`src/rtl/cdc_pkg.sv`:
```
// Shared definitions for the CDC handshake controllers.
package cdc_pkg;

   // Shortest chain that still acts as a metastability synchroniser.
   localparam int unsigned SYNC_STAGES_MIN = 2;

   // Source-side 4-phase handshake states.
   typedef enum logic [1:0] {
      ST_IDLE   = 2'd0,
      ST_REQ_HI = 2'd1,
      ST_REQ_LO = 2'd2,
      ST_ERR    = 2'd3
   } hs_state_e;

endpackage : cdc_pkg

```
`src/rtl/m_ff_sync.sv`:
```
// Single-bit flop-chain synchroniser, clears to 0 on reset.
module m_ff_sync
   import cdc_pkg::*;
#(
   parameter int unsigned NUM_FF = 2
) (
   input  logic clk,
   input  logic rst_n,
   input  logic d,
   output logic q
);

   // Chains shorter than the minimum give no metastability settling time; floor the length.
   localparam int unsigned STAGES = (NUM_FF < SYNC_STAGES_MIN) ? SYNC_STAGES_MIN : NUM_FF;

   logic [STAGES-1:0] sync_q;
   logic [STAGES-1:0] sync_d;

   // Shift the asynchronous input one stage per clock.
   always_comb begin
      sync_d = {sync_q[STAGES-2:0], d};
   end

   // Chain registers with synchronous active-low clear.
   always_ff @(posedge clk) begin
      if (!rst_n) begin
         sync_q <= '0;
      end else begin
         sync_q <= sync_d;
      end
   end

   assign q = sync_q[STAGES-1];

endmodule : m_ff_sync

```
`src/rtl/cdc_hs_tx_ctrl.sv`:
```
// Source-side 4-phase req/ack CDC controller with ack synchroniser and phase watchdog.
module cdc_hs_tx_ctrl
   import cdc_pkg::*;
#(
   parameter int unsigned DATA_W      = 32,
   parameter int unsigned SYNC_STAGES = 2,
   parameter int unsigned TIMEOUT_W   = 16
) (
   input  logic              clk,
   input  logic              rst,
   input  logic              i_valid,
   output logic              o_ready,
   input  logic [DATA_W-1:0] i_data,
   output logic              o_req,
   output logic [DATA_W-1:0] o_data,
   input  logic              i_ack,
   output logic              o_done,
   output logic              o_err,
   input  logic              i_clr_err
);

   hs_state_e             state_q, state_d;
   logic                  req_q, req_d;
   logic [DATA_W-1:0]     data_q, data_d;
   logic                  done_q, done_d;
   logic                  err_q, err_d;
   logic                  drain_q, drain_d;
   logic [TIMEOUT_W-1:0]  wd_q, wd_d;
   logic                  ack_s;
   logic                  wd_hit;

   // Bring the destination ack into this clock domain.
   m_ff_sync #(
      .NUM_FF (SYNC_STAGES)
   ) u_ack_sync (
      .clk   (clk),
      .rst_n (~rst),
      .d     (i_ack),
      .q     (ack_s)
   );

   // A new word may only start once the previous ack has fully returned low.
   assign o_ready = (state_q == ST_IDLE) && !ack_s;
   assign wd_hit  = &wd_q;

   // Handshake sequencing, watchdog and output register next-state.
   always_comb begin
      state_d = state_q;
      req_d   = req_q;
      data_d  = data_q;
      done_d  = 1'b0;
      err_d   = err_q;
      drain_d = drain_q;
      wd_d    = wd_q;

      case (state_q)
         ST_IDLE: begin
            if (i_valid && o_ready) begin
               data_d  = i_data;
               req_d   = 1'b1;
               state_d = ST_REQ_HI;
            end
         end
         ST_REQ_HI: begin
            // Ack is checked first so a same-edge timeout never wins.
            if (ack_s) begin
               req_d   = 1'b0;
               state_d = ST_REQ_LO;
            end else if (wd_hit) begin
               req_d   = 1'b0;
               err_d   = 1'b1;
               state_d = ST_ERR;
            end
         end
         ST_REQ_LO: begin
            if (!ack_s) begin
               // A drain after error recovery is not a completed transfer.
               done_d  = !drain_q;
               drain_d = 1'b0;
               state_d = ST_IDLE;
            end else if (wd_hit) begin
               err_d   = 1'b1;
               drain_d = 1'b0;
               state_d = ST_ERR;
            end
         end
         ST_ERR: begin
            req_d = 1'b0;
            err_d = 1'b1;
            if (i_clr_err) begin
               err_d   = 1'b0;
               drain_d = 1'b1;
               state_d = ST_REQ_LO;
            end
         end
         default: begin
            req_d   = 1'b0;
            state_d = ST_IDLE;
         end
      endcase

      // Watchdog restarts each phase and saturates at all-ones.
      if (state_d != state_q) begin
         wd_d = '0;
      end else if (((state_q == ST_REQ_HI) || (state_q == ST_REQ_LO)) && !wd_hit) begin
         wd_d = wd_q + TIMEOUT_W'(1);
      end
   end

   // State and output registers with synchronous reset.
   always_ff @(posedge clk) begin
      if (rst) begin
         state_q <= ST_IDLE;
         req_q   <= 1'b0;
         data_q  <= '0;
         done_q  <= 1'b0;
         err_q   <= 1'b0;
         drain_q <= 1'b0;
         wd_q    <= '0;
      end else begin
         state_q <= state_d;
         req_q   <= req_d;
         data_q  <= data_d;
         done_q  <= done_d;
         err_q   <= err_d;
         drain_q <= drain_d;
         wd_q    <= wd_d;
      end
   end

   assign o_req  = req_q;
   assign o_data = data_q;
   assign o_done = done_q;
   assign o_err  = err_q;

endmodule : cdc_hs_tx_ctrl

```
`config.mk`:
```
export PLATFORM = ihp-sg13g2
export DESIGN_NAME = cdc_hs_tx_ctrl
export DESIGN_NICKNAME = d
export VERILOG_FILES = /design/src/rtl/cdc_pkg.sv /design/src/rtl/m_ff_sync.sv /design/src/rtl/cdc_hs_tx_ctrl.sv
export SDC_FILE = /design/constraint.sdc
export NUM_CORES = 1
export LEC_CHECK = 0
export BUFFER_PORTS_ARGS = -buffer_cell sg13g2_buf_4
export CORE_AREA = 35 35 125 150
export DETAILED_ROUTE_END_ITERATION = 8
export DIE_AREA = 0 0 160 185
export PLACE_DENSITY_LB_ADDON = 0.25
export SLEW_MARGIN = 5
export SYNTH_ARGS = -nofsm -noshare
export SYNTH_HDL_FRONTEND = slang
export SYNTH_SLANG_ARGS = --single-unit
```
`constraint.sdc`:
```
create_clock -name clk -period 1.2 [get_ports clk]
set_input_delay 0.12 -clock clk [delete_from_list [all_inputs] [get_ports clk]]
set_output_delay 0.12 -clock clk [all_outputs]
set_load 0.01 [all_outputs]
```
# Word level (Yosys, flattened, before mapping)
# Cells that the tools add are included.
[classes] n_bitwise=1 eq_ne=10 n_reduce_logical=18 n_addsub=1 mux=18
[ops] cell="adder 16 x 1 -> 16 bit (second input constant)" count=1
[ops] cell="AND reduction 16 bit" count=1
[ops] cell="2-to-1 mux 2 bit" count=5
[ops] cell="2-to-1 mux 1 bit" count=9
[ops] cell="AND reduction 3 bit" count=3
[ops] cell="case mux 2 bit (4 select lines)" count=1
[ops] cell="case mux 1 bit (3 select lines)" count=2
[ops] cell="nonzero test 3 bit" count=2
[ops] cell="equality test 2 bit (second input constant)" count=2
[ops] cell="!= test 2 x 1 -> 1 bit (second input constant)" count=2
[ops] cell="!= test 2 bit (second input constant)" count=2
[ops] cell="logical AND 1 bit" count=3
[ops] cell="zero test 1 bit" count=3
[ops] cell="!= test 3 x 2 -> 1 bit (second input constant)" count=1
[ops] cell="!= test 3 bit (second input constant)" count=1
[ops] cell="OR reduction 3 bit" count=1
[ops] cell="equality test 2 x 1 -> 1 bit (second input constant)" count=1
[ops] cell="zero test 2 bit" count=1
[ops] cell="!= test 2 bit" count=1
[ops] cell="case mux 1 bit (2 select lines)" count=1
[ops] cell="AND reduction 2 bit" count=1
[ops] cell="nonzero test 2 bit" count=1
[ops] cell="OR reduction 2 bit" count=1
[ops] cell="logical OR 1 bit" count=1
[ops] cell="inverter 1 bit" count=1
[word_totals] output_inout_bits=36 input_bits=37 register_bits=56

# Logic depth before layout (Yosys ltp)
# Gate-level depths: netlist of run 1.
[depth] word_depth=7 mapped_depth=7

# By module
# A second synthesis of run 1 with hierarchy kept.
[unflattened] cells_unflattened=286 hier_area_um2=4893.4
[by_module_without_submodules] module="cdc_hs_tx_ctrl" area_per_inst_um2=4770.0 cells_each=281 seq_area_each_um2=2645.4 instances=1
[by_module_without_submodules] module="m_ff_sync" area_per_inst_um2=123.4 cells_each=5 seq_area_each_um2=98.0 instances=1

# Worst setup path before layout of run 1
# OpenSTA, ideal clock, no wires.
[synth_timing] path_type="reg-to-reg" from="register state_q[0]" to="register wd_q[15]" arrival_ps=938 stages_incl_launch_ff=6 setup_ps=139 required_time_ps=1061 path_buffers=1 setup_slack_ps=123 cell_sequence="dfrbpq_1 xor2_1 and4_1 buf_8 nand3_1 a221oi_1"
[synth_between] elab_chain_cells=7
[synth_rtl] element="start: declaration" line_no="cdc_hs_tx_ctrl.sv:22" rtl="hs_state_e state_q, state_d;"
[synth_rtl] element="start signal: assignment" line_no="cdc_hs_tx_ctrl.sv:121" rtl="state_q <= state_d;"
[synth_rtl] element="zero test 2 bit" line_no="cdc_hs_tx_ctrl.sv:43, cdc_hs_tx_ctrl.sv:56"
[synth_rtl] element="logical AND 1 bit" line_no="cdc_hs_tx_ctrl.sv:43" rtl="assign o_ready = (state_q == ST_IDLE) && !ack_s;"
[synth_rtl] element="logical AND 1 bit" line_no="cdc_hs_tx_ctrl.sv:58" rtl="if (i_valid && o_ready) begin"
[synth_rtl] element="2-to-1 mux 2 bit" line_no="cdc_hs_tx_ctrl.sv:58"
[synth_rtl] element="case mux 2 bit (4 select lines)" line_no="cdc_hs_tx_ctrl.sv:56" rtl="case (state_q)"
[synth_rtl] element="!= test 2 bit" line_no="cdc_hs_tx_ctrl.sv:103" rtl="if (state_d != state_q) begin"
[synth_rtl] element="OR reduction 2 bit (no source line)"
[synth_rtl] element="end signal: assignment" line_no="cdc_hs_tx_ctrl.sv:127" rtl="wd_q <= wd_d;"
[synth_rtl] element="end: declaration" line_no="cdc_hs_tx_ctrl.sv:28" rtl="logic [TIMEOUT_W-1:0] wd_q, wd_d;"
# Several ways; a longest one is shown, not always the timed one.
# A chain may end at the register's enable or synchronous reset.

# Worst setup path after layout of run 1
[layout_timing] from="register wd_q[0]" to="register wd_q[4]"
[layout_between] elab_chain_cells=6
[layout_rtl] element="AND reduction 16 bit" line_no="cdc_hs_tx_ctrl.sv:44" rtl="assign wd_hit = &wd_q;"
[layout_rtl] element="2-to-1 mux 2 bit" line_no="cdc_hs_tx_ctrl.sv:69, cdc_hs_tx_ctrl.sv:81"
[layout_rtl] element="2-to-1 mux 2 bit (on tied branches)" line_no="cdc_hs_tx_ctrl.sv:76, cdc_hs_tx_ctrl.sv:66"
[layout_rtl] element="case mux 2 bit (4 select lines)" line_no="cdc_hs_tx_ctrl.sv:56"
[layout_rtl] element="!= test 2 bit" line_no="cdc_hs_tx_ctrl.sv:103"
[layout_rtl] element="OR reduction 2 bit (no source line)"
# Several ways; a longest one is shown, not always the timed one.

==> results of run 1 <==
## power by group through the flow
stage | registers (mW) | logic [mW] | clock network, mW
final | 2.64 | 0.353 | 0.651
after global routing | 2.64 | 0.391 | 0.747
after CTS | 2.63 | 0.353 | 0.686
after detailed placement | 2.67 | 0.352 | 0
after global placement | 2.67 | 0.348 | 0
after floorplan | 2.68 | 0.149 | 0
## flip-flops by register name (all words and copies together) (netlist names)
name               flops
state_q                2
o_req                  1
drain_q                1
o_done                 1
o_data                32
o_err                  1
wd_q                  16
u_ack_sync.sync_q      2
## stage by stage
step,util [%],hold slack (ps)
global placement,65.19,251.4
finish,66.77,42.81
detailed placement,65.19,249.7
CTS,66.51,23.76
floorplan,-,210.1
global route,66.77,8.104
## layer usage
metal	GRT usage, %	up-vias	routed length, µm
Metal1	-	1287	-
Metal2	13.60	1028	6366
Metal4	0	0	163
Metal5	0	-	0
Metal3	6.788	41	4226
## worst min path at each step
| stage | startpoint | endpoint | slack (ps) | depth (start not counted) |
|---|---|---|---|---|
| after floorplan | i_ack | u_ack_sync.sync_q[0] | 210 | 1 |
| after global placement | u_ack_sync.sync_q[0] | u_ack_sync.sync_q[1] | 250 | 1 |
| after detailed placement | u_ack_sync.sync_q[0] | u_ack_sync.sync_q[1] | 250 | 1 |
| after CTS | i_ack | u_ack_sync.sync_q[0] | 20 | 2 |
| after global routing | i_ack | u_ack_sync.sync_q[0] | 8 | 2 |
| final | i_ack | u_ack_sync.sync_q[0] | 40 | 2 |
## layout make-up
| cell class | instances | area, µm² |
|---|---|---|
| multi-input cells | 206 | 1934 |
| fillers | 500 | 3270 |
| flip-flops and latches | 56 | 2747 |
| inverters | 2 | 10.89 |
| repair buffers | 109 | 1341 |
| tie cells | 56 | 406.4 |
| clock buffers | 9 | 130.6 |
## Yosys cell counts (all sizes together) (3+ instances only)
cell type,instances,area [µm²]
dfrbpq,56,2743
and3,13,165.1
nand2,69,500.8
a21o,6,76.20
or3,5,63.50
a221oi,8,116.1
o21ai,9,81.65
nand3,8,72.58
nor2b,4,36.29
and4,6,87.09
nand2b,8,72.58
or2,7,63.50
nand4,9,97.98
and2,7,63.50
nor3,3,27.22
buf,22,226.8
a21oi,39,353.8
## kinds of logic after synthesis
logic type | count (synthesis) | share of synthesized area [%]
AND/OR/NAND/NOR | 143 | 26.22
AO/OA/AOI/OAI | 62 | 12.76
buffers and inverters | 24 | 4.830
other | 1 | 0.1475
flip-flops | 56 | 55.75
XOR/XNOR | 1 | 0.2950
## worst register-to-register path, stage delays in order, from the launching register on
cell	delay, ps
dfrbpq_1	230
and4_1	240
and4_2	250
a221oi_1	110
buf_2	130
and3_1	80
## timing repair
item,CTS,global route
resized for setup,0,6
setup endpoints to repair,0,22
setup buffers,0,2
hold buffers,0,0
==> insert_results.sql, run 1 <==
INSERT INTO impl_metrics (metric_group, metric, value, unit) VALUES
('critical_path', 'reg2reg_setup_slack', '50', 'ps'),
('job', 'max-cap-violations', '0', ''),
('cells_and_area', 'layout-drive-gt1-share', '21.23', '%'),
('synthesis', 'synth-main-ff-cell', 'dfrbpq_1', ''),
('synthesis', 'syn_inst', '287', ''),
('grt', 'overflow', '0', ''),
('critical_path', 'crit_path_end_kind', 'flip-flop', ''),
('pwr', 'p_sw_share', '15.79', '%'),
('critical_path', 'timing.reg2reg.worst_path_depth', '5', ''),
('critical_path', 'critical-path-top-delay-family', 'simple AND/OR/NAND/NOR gates', ''),
('critical_path', 'worst-path-stages', '5', ''),
('pwr', 'finalPower', '3.640', 'mW'),
('critical_path', 'cp_data_arrival_time', '1270', 'ps'),
('placement', 'placed_cell_area', '6414', 'µm²'),
('synthesis', 'synth-warning-count', '1', ''),
('clocking', 'clockBufferDepth', '2', ''),
('die', 'floorplan.initialDensity', '50.01', '%'),
('timing', 'finalWorstPathRequiredPeriod', '1149', 'ps'),
('pwr', 'power.share.sequential', '72.4', '%'),
('pwr', 'pwr_density_cell', '554.0', 'nW/µm²'),
('die', 'die_area', '29600', 'µm²'),
('critical_path', 'r2r-start', 'wd_q[0]', ''),
('timing', 'final-setup-viol-count', '0', ''),
('clocking', 'clk_transition_reported_paths', '50', 'ps'),
('timing', 'worst_slew_pin_slew', '184.8', 'ps'),
('timing', 'count_of_endpoints_failing_hold_in_the_final_timing_report', '0', ''),
('critical_path', 'critPathBufInv', '1', ''),
('pwr', 'combinationalPowerShare', '9.7', '%'),
('cells_and_area', 'final_net_count', '477', ''),
('detailed_routing', 'drt_wl_total', '10.76', 'mm'),
('synthesis', 'postSynthAreaPerCell', '17.15', 'µm²'),
('die', 'well_tap_count', '0', ''),
('placement', 'gp_congestion', '0.5316', ''),
('die', 'die_height', '185', 'µm'),
('placement', 'number_of_port_buffers', '72', ''),
('grt', 'grt_antenna_before_repair', '0', ''),
('pwr', 'vdd_ir_drop_max', '0.004816', 'V'),
('cells_and_area', 'area_delta_synth_final', '33.52', '%'),
('timing', 'timing.final.max_slew_violations', '0', ''),
('timing', 'skew', '6.008', 'ps'),
('detailed_routing', 'drt_iter0_markers', '120', ''),
('placement', 'hpwlAfterDp', '8.942', 'mm'),
('timing', 'rsz0062_at_grt', 'false', ''),
('clocking', 'cts_tree', 'done', ''),
('clocking', 'tritoncts_buffers', '9', ''),
('pwr', 'net-switching-power', '574.9', 'µW'),
('clocking', 'worst_skew_pair.late_latency', '230', 'ps'),
('die', 'core-area', '9839', 'µm²'),
('die', 'dieWidth', '160', 'µm'),
('critical_path', 'crit_required', '1320', 'ps'),
('cells_and_area', 'final-instance-count-excl-fill', '438', ''),
('cells_and_area', 'layout_commonest_cell', 'buf_4', ''),
('cells_and_area', 'antenna_cells_inserted', '0', ''),
('timing', 'layout_setup_ws', '51.45', 'ps'),
('grt', 'wire_length_of_the_first_global_routing_pass', '15.93', 'mm'),
('critical_path', 'start_kind', 'flip-flop', ''),
('detailed_routing', 'wl_per_cell', '24.56', 'µm'),
('synthesis', 'synth.distinct_cells', '25', ''),
('detailed_routing', 'number_of_detailed_routing_iterations_run_before_antenna_repair', '4', ''),
('critical_path', 'worstPathCellList', 'and4_1 -> and4_2 -> a221oi_1 -> buf_2 -> and3_1', ''),
('synthesis', 'flops_latches_synth', '56', ''),
('timing', 'post_route_setup_tns', '0', 'ps'),
('placement', 'pre_cts_ws', '44.80', 'ps'),
('detailed_routing', 'vias', '2356', ''),
('run_status', 'run_status', 'finished clean', ''),
('placement', 'post-place-cells', '427', ''),
('clocking', 'cts_max_level', '3', ''),
('critical_path', 'setup.worst_path.end', 'wd_q[4]', ''),
('cells_and_area', 'stdcell_area', '6570', 'µm²'),
('clocking', 'clock-root-buffer', 'buf_4', ''),
('critical_path', 'slowest_delay', '250', 'ps');
(Power assumes the default switching activity.)
==> run 2, diff against run 1 <==
--- a/config.mk
+++ b/config.mk
@@ -6,9 +6,9 @@
 export NUM_CORES = 1
 export LEC_CHECK = 0
 export BUFFER_PORTS_ARGS = -buffer_cell sg13g2_buf_4
-export CORE_AREA = 35 35 125 150
+export CORE_AREA = 20 20 110 135
 export DETAILED_ROUTE_END_ITERATION = 8
-export DIE_AREA = 0 0 160 185
+export DIE_AREA = 0 0 130 155
 export PLACE_DENSITY_LB_ADDON = 0.25
 export SLEW_MARGIN = 5
 export SYNTH_ARGS = -nofsm -noshare
==> insert_results.sql, run 2 (same netlist as run 1, synthesis figures left out) <==
INSERT INTO impl_metrics (metric_group, metric, value, unit) VALUES
('min_path', 'hold_path.class', 'in -> reg', ''),
('detailed_routing', 'vias', '2387', ''),
('grt', 'pin_count_of_the_biggest_net_entering_global_routing', '9', ''),
('critical_path', 'crit_required', '1320', 'ps'),
('cells_and_area', 'area_delta_synth_final', '34.88', '%'),
('detailed_routing', 'wl_per_cell', '21.88', 'µm'),
('run_status', 'run_status', 'finished clean', ''),
('clocking', 'cts_hold_buf', '0', ''),
('pwr', 'leakagePower', '240.9', 'nW'),
('cells_and_area', 'multi_input_area', '1934', 'µm²'),
('pwr', 'finalPower', '3.638', 'mW'),
('detailed_routing', 'drcViolationCount', '0', ''),
('die', 'dieWidth', '130', 'µm'),
('timing', 'final-setup-viol-count', '0', ''),
('grt', 'grt_usage', '6.918', '%'),
('detailed_routing', 'antenna_violating_nets_post_route', '0', ''),
('clocking', 'worst_skew_pair.late_latency', '230', 'ps'),
('die', 'well_tap_count', '0', ''),
('cells_and_area', 'final_cell_mix', 'buf_4, nand2_1, tiehi, dfrbpq_1, a21oi_1', ''),
('clocking', 'cts_tree', 'done', ''),
('timing', 'finalCritPeriodShare', '96.27', '%'),
('cells_and_area', 'largest_register_ff_count', '32', ''),
('cells_and_area', 'stdcell_area', '6637', 'µm²'),
('detailed_routing', 'drt_wl_total', '9.758', 'mm'),
('timing', 'count_of_endpoints_failing_hold_in_the_final_timing_report', '0', ''),
('critical_path', 'cp_data_arrival_time', '1270', 'ps'),
('die', 'core-area', '9839', 'µm²'),
('die', 'die_height', '155', 'µm'),
('clocking', 'count_of_clock_tree_sinks', '56', ''),
('timing', 'max_freq', '865.7', 'MHz'),
('detailed_routing', 'drt_iter0_markers', '60', ''),
('die', 'io_pins', '73', ''),
('timing', 'max_fanout_violation_count', '0', ''),
('critical_path', 'r2r-start', 'state_q[1]', ''),
('grt', 'wire_length_of_the_first_global_routing_pass', '15.39', 'mm'),
('pwr', 'pwr_density_cell', '548.1', 'nW/µm²'),
('min_path', 'min_path_cells', '2', ''),
('timing', 'worst_slew_pin_slew', '186.5', 'ps'),
('cells_and_area', 'final.fill_count', '484', ''),
('grt', 'overflow', '0', ''),
('critical_path', 'crit_path_end_kind', 'flip-flop', ''),
('timing', 'skew', '3.727', 'ps'),
('critical_path', 'setup.worst_path.end', 'wd_q[6]', ''),
('critical_path', 'rr_endpoint', 'wd_q[6]', ''),
('critical_path', 'start_kind', 'flip-flop', ''),
('cells_and_area', 'utilization', '67.45', '%'),
('clocking', 'clockBufferDepth', '2', ''),
('critical_path', 'timing.reg2reg.worst_path_depth', '6', ''),
('cells_and_area', 'seq_area', '2745', 'µm²'),
('critical_path', 'crit_path_start', 'state_q[1]', ''),
('cells_and_area', 'antenna_cells_inserted', '0', ''),
('detailed_routing', 'metal3RoutedLength', '3.815', 'mm'),
('cells_and_area', 'layout-drive-gt1-share', '20.85', '%'),
('clocking', 'clock-root-buffer', 'buf_4', ''),
('grt', 'grt_pass1_vias', '2429', ''),
('placement', 'number_of_port_buffers', '72', ''),
('die', 'std_cell_rows', '29', ''),
('timing', 'finalWorstPathRequiredPeriod', '1155', 'ps'),
('timing', 'relSlewSlack', '92.56', '%'),
('placement', 'placed_cell_area', '6483', 'µm²'),
('detailed_routing', 'drt-vias-per-instance', '5.352', ''),
('die', 'floorplan.initialDensity', '50.01', '%'),
('grt', 'grt_antenna_before_repair', '0', ''),
('detailed_routing', 'metal2_length', '5.821', 'mm'),
('clocking', 'cts_max_level', '3', ''),
('critical_path', 'reg2reg_setup_slack', '40', 'ps'),
('detailed_routing', 'metal4WireLength', '121', 'µm'),
('placement', 'gp_congestion', '0.5314', ''),
('detailed_routing', 'number_of_detailed_routing_iterations_run_before_antenna_repair', '4', ''),
('critical_path', 'critical_path_peak_fanout', '7', ''),
('die', 'die_area', '20150', 'µm²'),
('pwr', 'vdd_ir_drop_max', '0.01028', 'V'),
('cells_and_area', 'layout_commonest_cell', 'buf_4', ''),
('job', 'max-cap-violations', '0', ''),
('clocking', 'tritoncts_buffers', '9', ''),
('clocking', 'clk_transition_reported_paths', '50', 'ps'),
('critical_path', 'criticalPathCategory', 'reg -> reg', ''),
('placement', 'hpwlAfterDp', '7.924', 'mm'),
('timing', 'timing.final.max_slew_violations', '0', ''),
('cells_and_area', 'final_net_count', '485', '');
==> run 2: cell count changes in the layout (fill, tap and decap cells not counted) <==
cell and delta:
buf_8 +1, buf_2 +1, buf_4 -1, buf_1 +7, dfrbpq_2 -1, dfrbpq_1 +1
==> run 2: power by group <==
group	internal (mW)	switching, mW
clock	0.276	0.365
combinational	0.188	0.172
sequential	2.61	0.0285
==> run 2: worst min path at each step <==
stage,from,to,slack [ps]
global route,i_ack,u_ack_sync.sync_q[0],4
detailed placement,u_ack_sync.sync_q[0],u_ack_sync.sync_q[1],250
global placement,u_ack_sync.sync_q[0],u_ack_sync.sync_q[1],250
floorplan,i_ack,u_ack_sync.sync_q[0],210
CTS,rst,o_err,20
finish,rst,o_err,30
==> run 2: cell type report <==
type                            instances  area share, %
Sequential cell                        56          41.36
Multi-Input combinational cell        206          29.14
Timing Repair Buffer                  117          21.24
Tie cell                               56          6.124
Clock buffer                            9          1.968
Inverter                                2         0.1640
==> run 2: repair_timing <==
item	in CTS	in global routing
setup endpoints to repair	0	16
resized for setup	0	5
setup buffers	0	2
==> run 2: through the flow <==
| step | setup TNS [ps] | instances | hold slack (ps) | worst slack (ps) |
|---|---|---|---|---|
| 4_1_cts | 0 | 444 | 16.80 | 24.33 |
| 6_report | 0 | 446 | 28.06 | 44.80 |
| 5_1_grt | -18.39 | 446 | 3.796 | -6.431 |
| 3_3_place_gp | 0 | 435 | 251.9 | 79.58 |
| 2_1_floorplan | 0 | 342 | 210.1 | 122.9 |
| 3_5_place_dp | 0 | 435 | 254.9 | 44.92 |
==> run 2: critical path, cell delays in order, from the launching register on <==
cell      delay, ps
dfrbpq_1        240
buf_2           130
nand3b_1        120
and2_1          110
a221oi_1        190
buf_2           150
and3_1          110
==> run 2: layer usage <==
layer	share of wire, %	up-vias	track usage [%]
Metal3	39	24	9.410
Metal4	1.2	0	0
Metal1	-	1304	-
Metal2	60	1059	19.79
Metal5	0	-	0
==> run 3, diff against run 2 <==
--- a/config.mk
+++ b/config.mk
@@ -10,6 +10,7 @@
 export DETAILED_ROUTE_END_ITERATION = 8
 export DIE_AREA = 0 0 130 155
 export PLACE_DENSITY_LB_ADDON = 0.25
+export RECOVER_POWER = 25
 export SLEW_MARGIN = 5
 export SYNTH_ARGS = -nofsm -noshare
 export SYNTH_HDL_FRONTEND = slang
==> constraint.sdc (replaced) <==
create_clock -name clk -period 1.2 [get_ports clk]
set_input_delay 0.12 -clock clk [delete_from_list [all_inputs] [get_ports clk]]
set_output_delay 0.12 -clock clk [all_outputs]
set_load 0.05 [all_outputs]
==> insert_results.sql, run 3 (same netlist as run 1, synthesis figures left out) <==
INSERT INTO impl_metrics (metric_group, metric, value, unit) VALUES
('die', 'core-area', '9839', 'µm²'),
('timing', 'final-setup-viol-count', '0', ''),
('pwr', 'pwr_density_cell', '571.1', 'nW/µm²'),
('cells_and_area', 'final.fill_count', '501', ''),
('grt', 'overflow', '0', ''),
('pwr', 'leakagePower', '243.3', 'nW'),
('clocking', 'cts_tree', 'done', ''),
('timing', 'skew', '3.642', 'ps'),
('pwr', 'vdd_ir_drop_max', '0.01135', 'V'),
('timing', 'max_fanout_violation_count', '0', ''),
('timing', 'finalCritPeriodShare', '96.03', '%'),
('critical_path', 'start_kind', 'flip-flop', ''),
('cells_and_area', 'layout_commonest_cell', 'nand2_1', ''),
('cells_and_area', 'layout-drive-gt1-share', '17.04', '%'),
('critical_path', 'cp_data_arrival_time', '1270', 'ps'),
('detailed_routing', 'vias', '2403', ''),
('clocking', 'worst_skew_pair.late_latency', '230', 'ps'),
('clocking', 'cts_hold_buf', '0', ''),
('placement', 'hpwlAfterDp', '7.924', 'mm'),
('detailed_routing', 'drt_iter0_markers', '77', ''),
('critical_path', 'crit_required', '1320', 'ps'),
('grt', 'grt_pass1_vias', '2429', ''),
('cells_and_area', 'area_delta_synth_final', '32.26', '%'),
('timing', 'relSlewSlack', '90.25', '%'),
('detailed_routing', 'metal3RoutedLength', '3.789', 'mm'),
('die', 'floorplan.initialDensity', '50.01', '%'),
('timing', 'worst_slew_pin_slew', '244.5', 'ps'),
('critical_path', 'critical_path_peak_fanout', '7', ''),
('timing', 'timing.final.max_slew_violations', '0', ''),
('detailed_routing', 'drt-vias-per-instance', '5.388', ''),
('detailed_routing', 'number_of_detailed_routing_iterations_run_before_antenna_repair', '4', ''),
('job', 'max-cap-violations', '0', ''),
('cells_and_area', 'utilization', '66.14', '%'),
('critical_path', 'rr_endpoint', 'wd_q[5]', ''),
('die', 'dieWidth', '130', 'µm'),
('clocking', 'cts_max_level', '3', ''),
('die', 'io_pins', '73', ''),
('detailed_routing', 'drcViolationCount', '0', ''),
('timing', 'count_of_endpoints_failing_hold_in_the_final_timing_report', '0', ''),
('min_path', 'hold_path.class', 'in -> reg', ''),
('timing', 'post_route_setup_tns', '0', 'ps'),
('cells_and_area', 'final_cell_mix', 'nand2_1, buf_4, tiehi, dfrbpq_1, buf_1', ''),
('detailed_routing', 'wl_per_cell', '21.96', 'µm'),
('timing', 'finalWorstPathRequiredPeriod', '1152', 'ps'),
('detailed_routing', 'metal4WireLength', '140', 'µm'),
('clocking', 'tritoncts_buffers', '9', ''),
('critical_path', 'timing.reg2reg.worst_path_depth', '6', ''),
('placement', 'gp_congestion', '0.5314', ''),
('critical_path', 'reg2reg_setup_slack', '50', 'ps'),
('run_status', 'run_status', 'finished clean', ''),
('critical_path', 'crit_path_start', 'state_q[1]', ''),
('die', 'std_cell_rows', '29', ''),
('die', 'die_area', '20150', 'µm²'),
('critical_path', 'criticalPathCategory', 'reg -> reg', ''),
('grt', 'grt_antenna_before_repair', '0', ''),
('critical_path', 'r2r-start', 'state_q[1]', ''),
('critical_path', 'crit_path_end_kind', 'flip-flop', ''),
('timing', 'max_freq', '867.8', 'MHz'),
('detailed_routing', 'antenna_violating_nets_post_route', '0', ''),
('cells_and_area', 'seq_area', '2745', 'µm²'),
('die', 'die_height', '155', 'µm'),
('detailed_routing', 'drt_wl_total', '9.792', 'mm'),
('clocking', 'clock-root-buffer', 'buf_4', ''),
('critical_path', 'setup.worst_path.end', 'wd_q[5]', ''),
('placement', 'number_of_port_buffers', '72', ''),
('die', 'well_tap_count', '0', ''),
('cells_and_area', 'antenna_cells_inserted', '0', ''),
('grt', 'pin_count_of_the_biggest_net_entering_global_routing', '9', ''),
('clocking', 'count_of_clock_tree_sinks', '56', ''),
('cells_and_area', 'final_net_count', '485', ''),
('cells_and_area', 'multi_input_area', '1941', 'µm²'),
('grt', 'wire_length_of_the_first_global_routing_pass', '15.39', 'mm'),
('clocking', 'clk_transition_reported_paths', '50', 'ps'),
('grt', 'grt_usage', '6.918', '%'),
('clocking', 'clockBufferDepth', '2', ''),
('cells_and_area', 'largest_register_ff_count', '32', ''),
('detailed_routing', 'metal2_length', '5.838', 'mm');
-- run 3: cell count changes in the layout (fill, tap and decap cells not counted) --
cell / change
buf_1: +18
buf_2: +1
buf_4: -19
nor3_1: -1
nor3_2: +1
-- run 3: worst max-delay path, cell delays in order (launching register included) --
cell      delay, ps
dfrbpq_1        230
buf_2           130
nand3b_1        120
and2_1          110
a221oi_1        190
buf_2           150
and3_1          110
-- run 3: final cells by class --
type	instances	area share, %
flip-flops and latches	56	42.18
multi-input cells	206	29.83
repair buffers	117	19.57
tie cells	56	6.245
clock buffers	9	2.007
inverters	2	0.1673
-- run 3: routing by layer --
layer	vias up	GRT usage [%]	part of all wire [%]
Metal5	-	0	0.23
Metal4	2	0	1.4
Metal3	38	9.410	39
Metal2	1059	19.79	60
Metal1	1304	-	-
-- run 3: worst min path at each step --
stage	endpoint	startpoint	cells after the start	slack [ps]
detailed placement	u_ack_sync.sync_q[1]	u_ack_sync.sync_q[0]	1	250
global route	u_ack_sync.sync_q[0]	i_ack	2	4
global placement	u_ack_sync.sync_q[1]	u_ack_sync.sync_q[0]	1	250
CTS	o_err	rst	2	20
floorplan	u_ack_sync.sync_q[0]	i_ack	1	210
finish	u_ack_sync.sync_q[0]	i_ack	2	30
-- run 3: power by group --
group          internal, mW  total [mW]  switching [mW]
Sequential             2.61        2.63          0.0272
Clock                 0.277       0.643           0.366
Combinational         0.170       0.439           0.270
-- run 3: repair_timing --
item,in CTS,in global routing
resized for setup,0,7
setup buffers,0,2
endpoints found under the setup margin,0,16
-- run 3: stage by stage --
step	total power [mW]	hold slack (ps)	std cells	area, µm²	setup slack (ps)
6_report	3.717	31.92	446	6508	47.70
5_1_grt	3.842	3.796	446	6508	-7.146
4_1_cts	3.768	16.80	444	6613	6.433
3_5_place_dp	3.129	254.9	435	6483	44.92
3_3_place_gp	3.120	251.9	435	6483	79.58
2_1_floorplan	2.922	210.1	342	5320	122.9
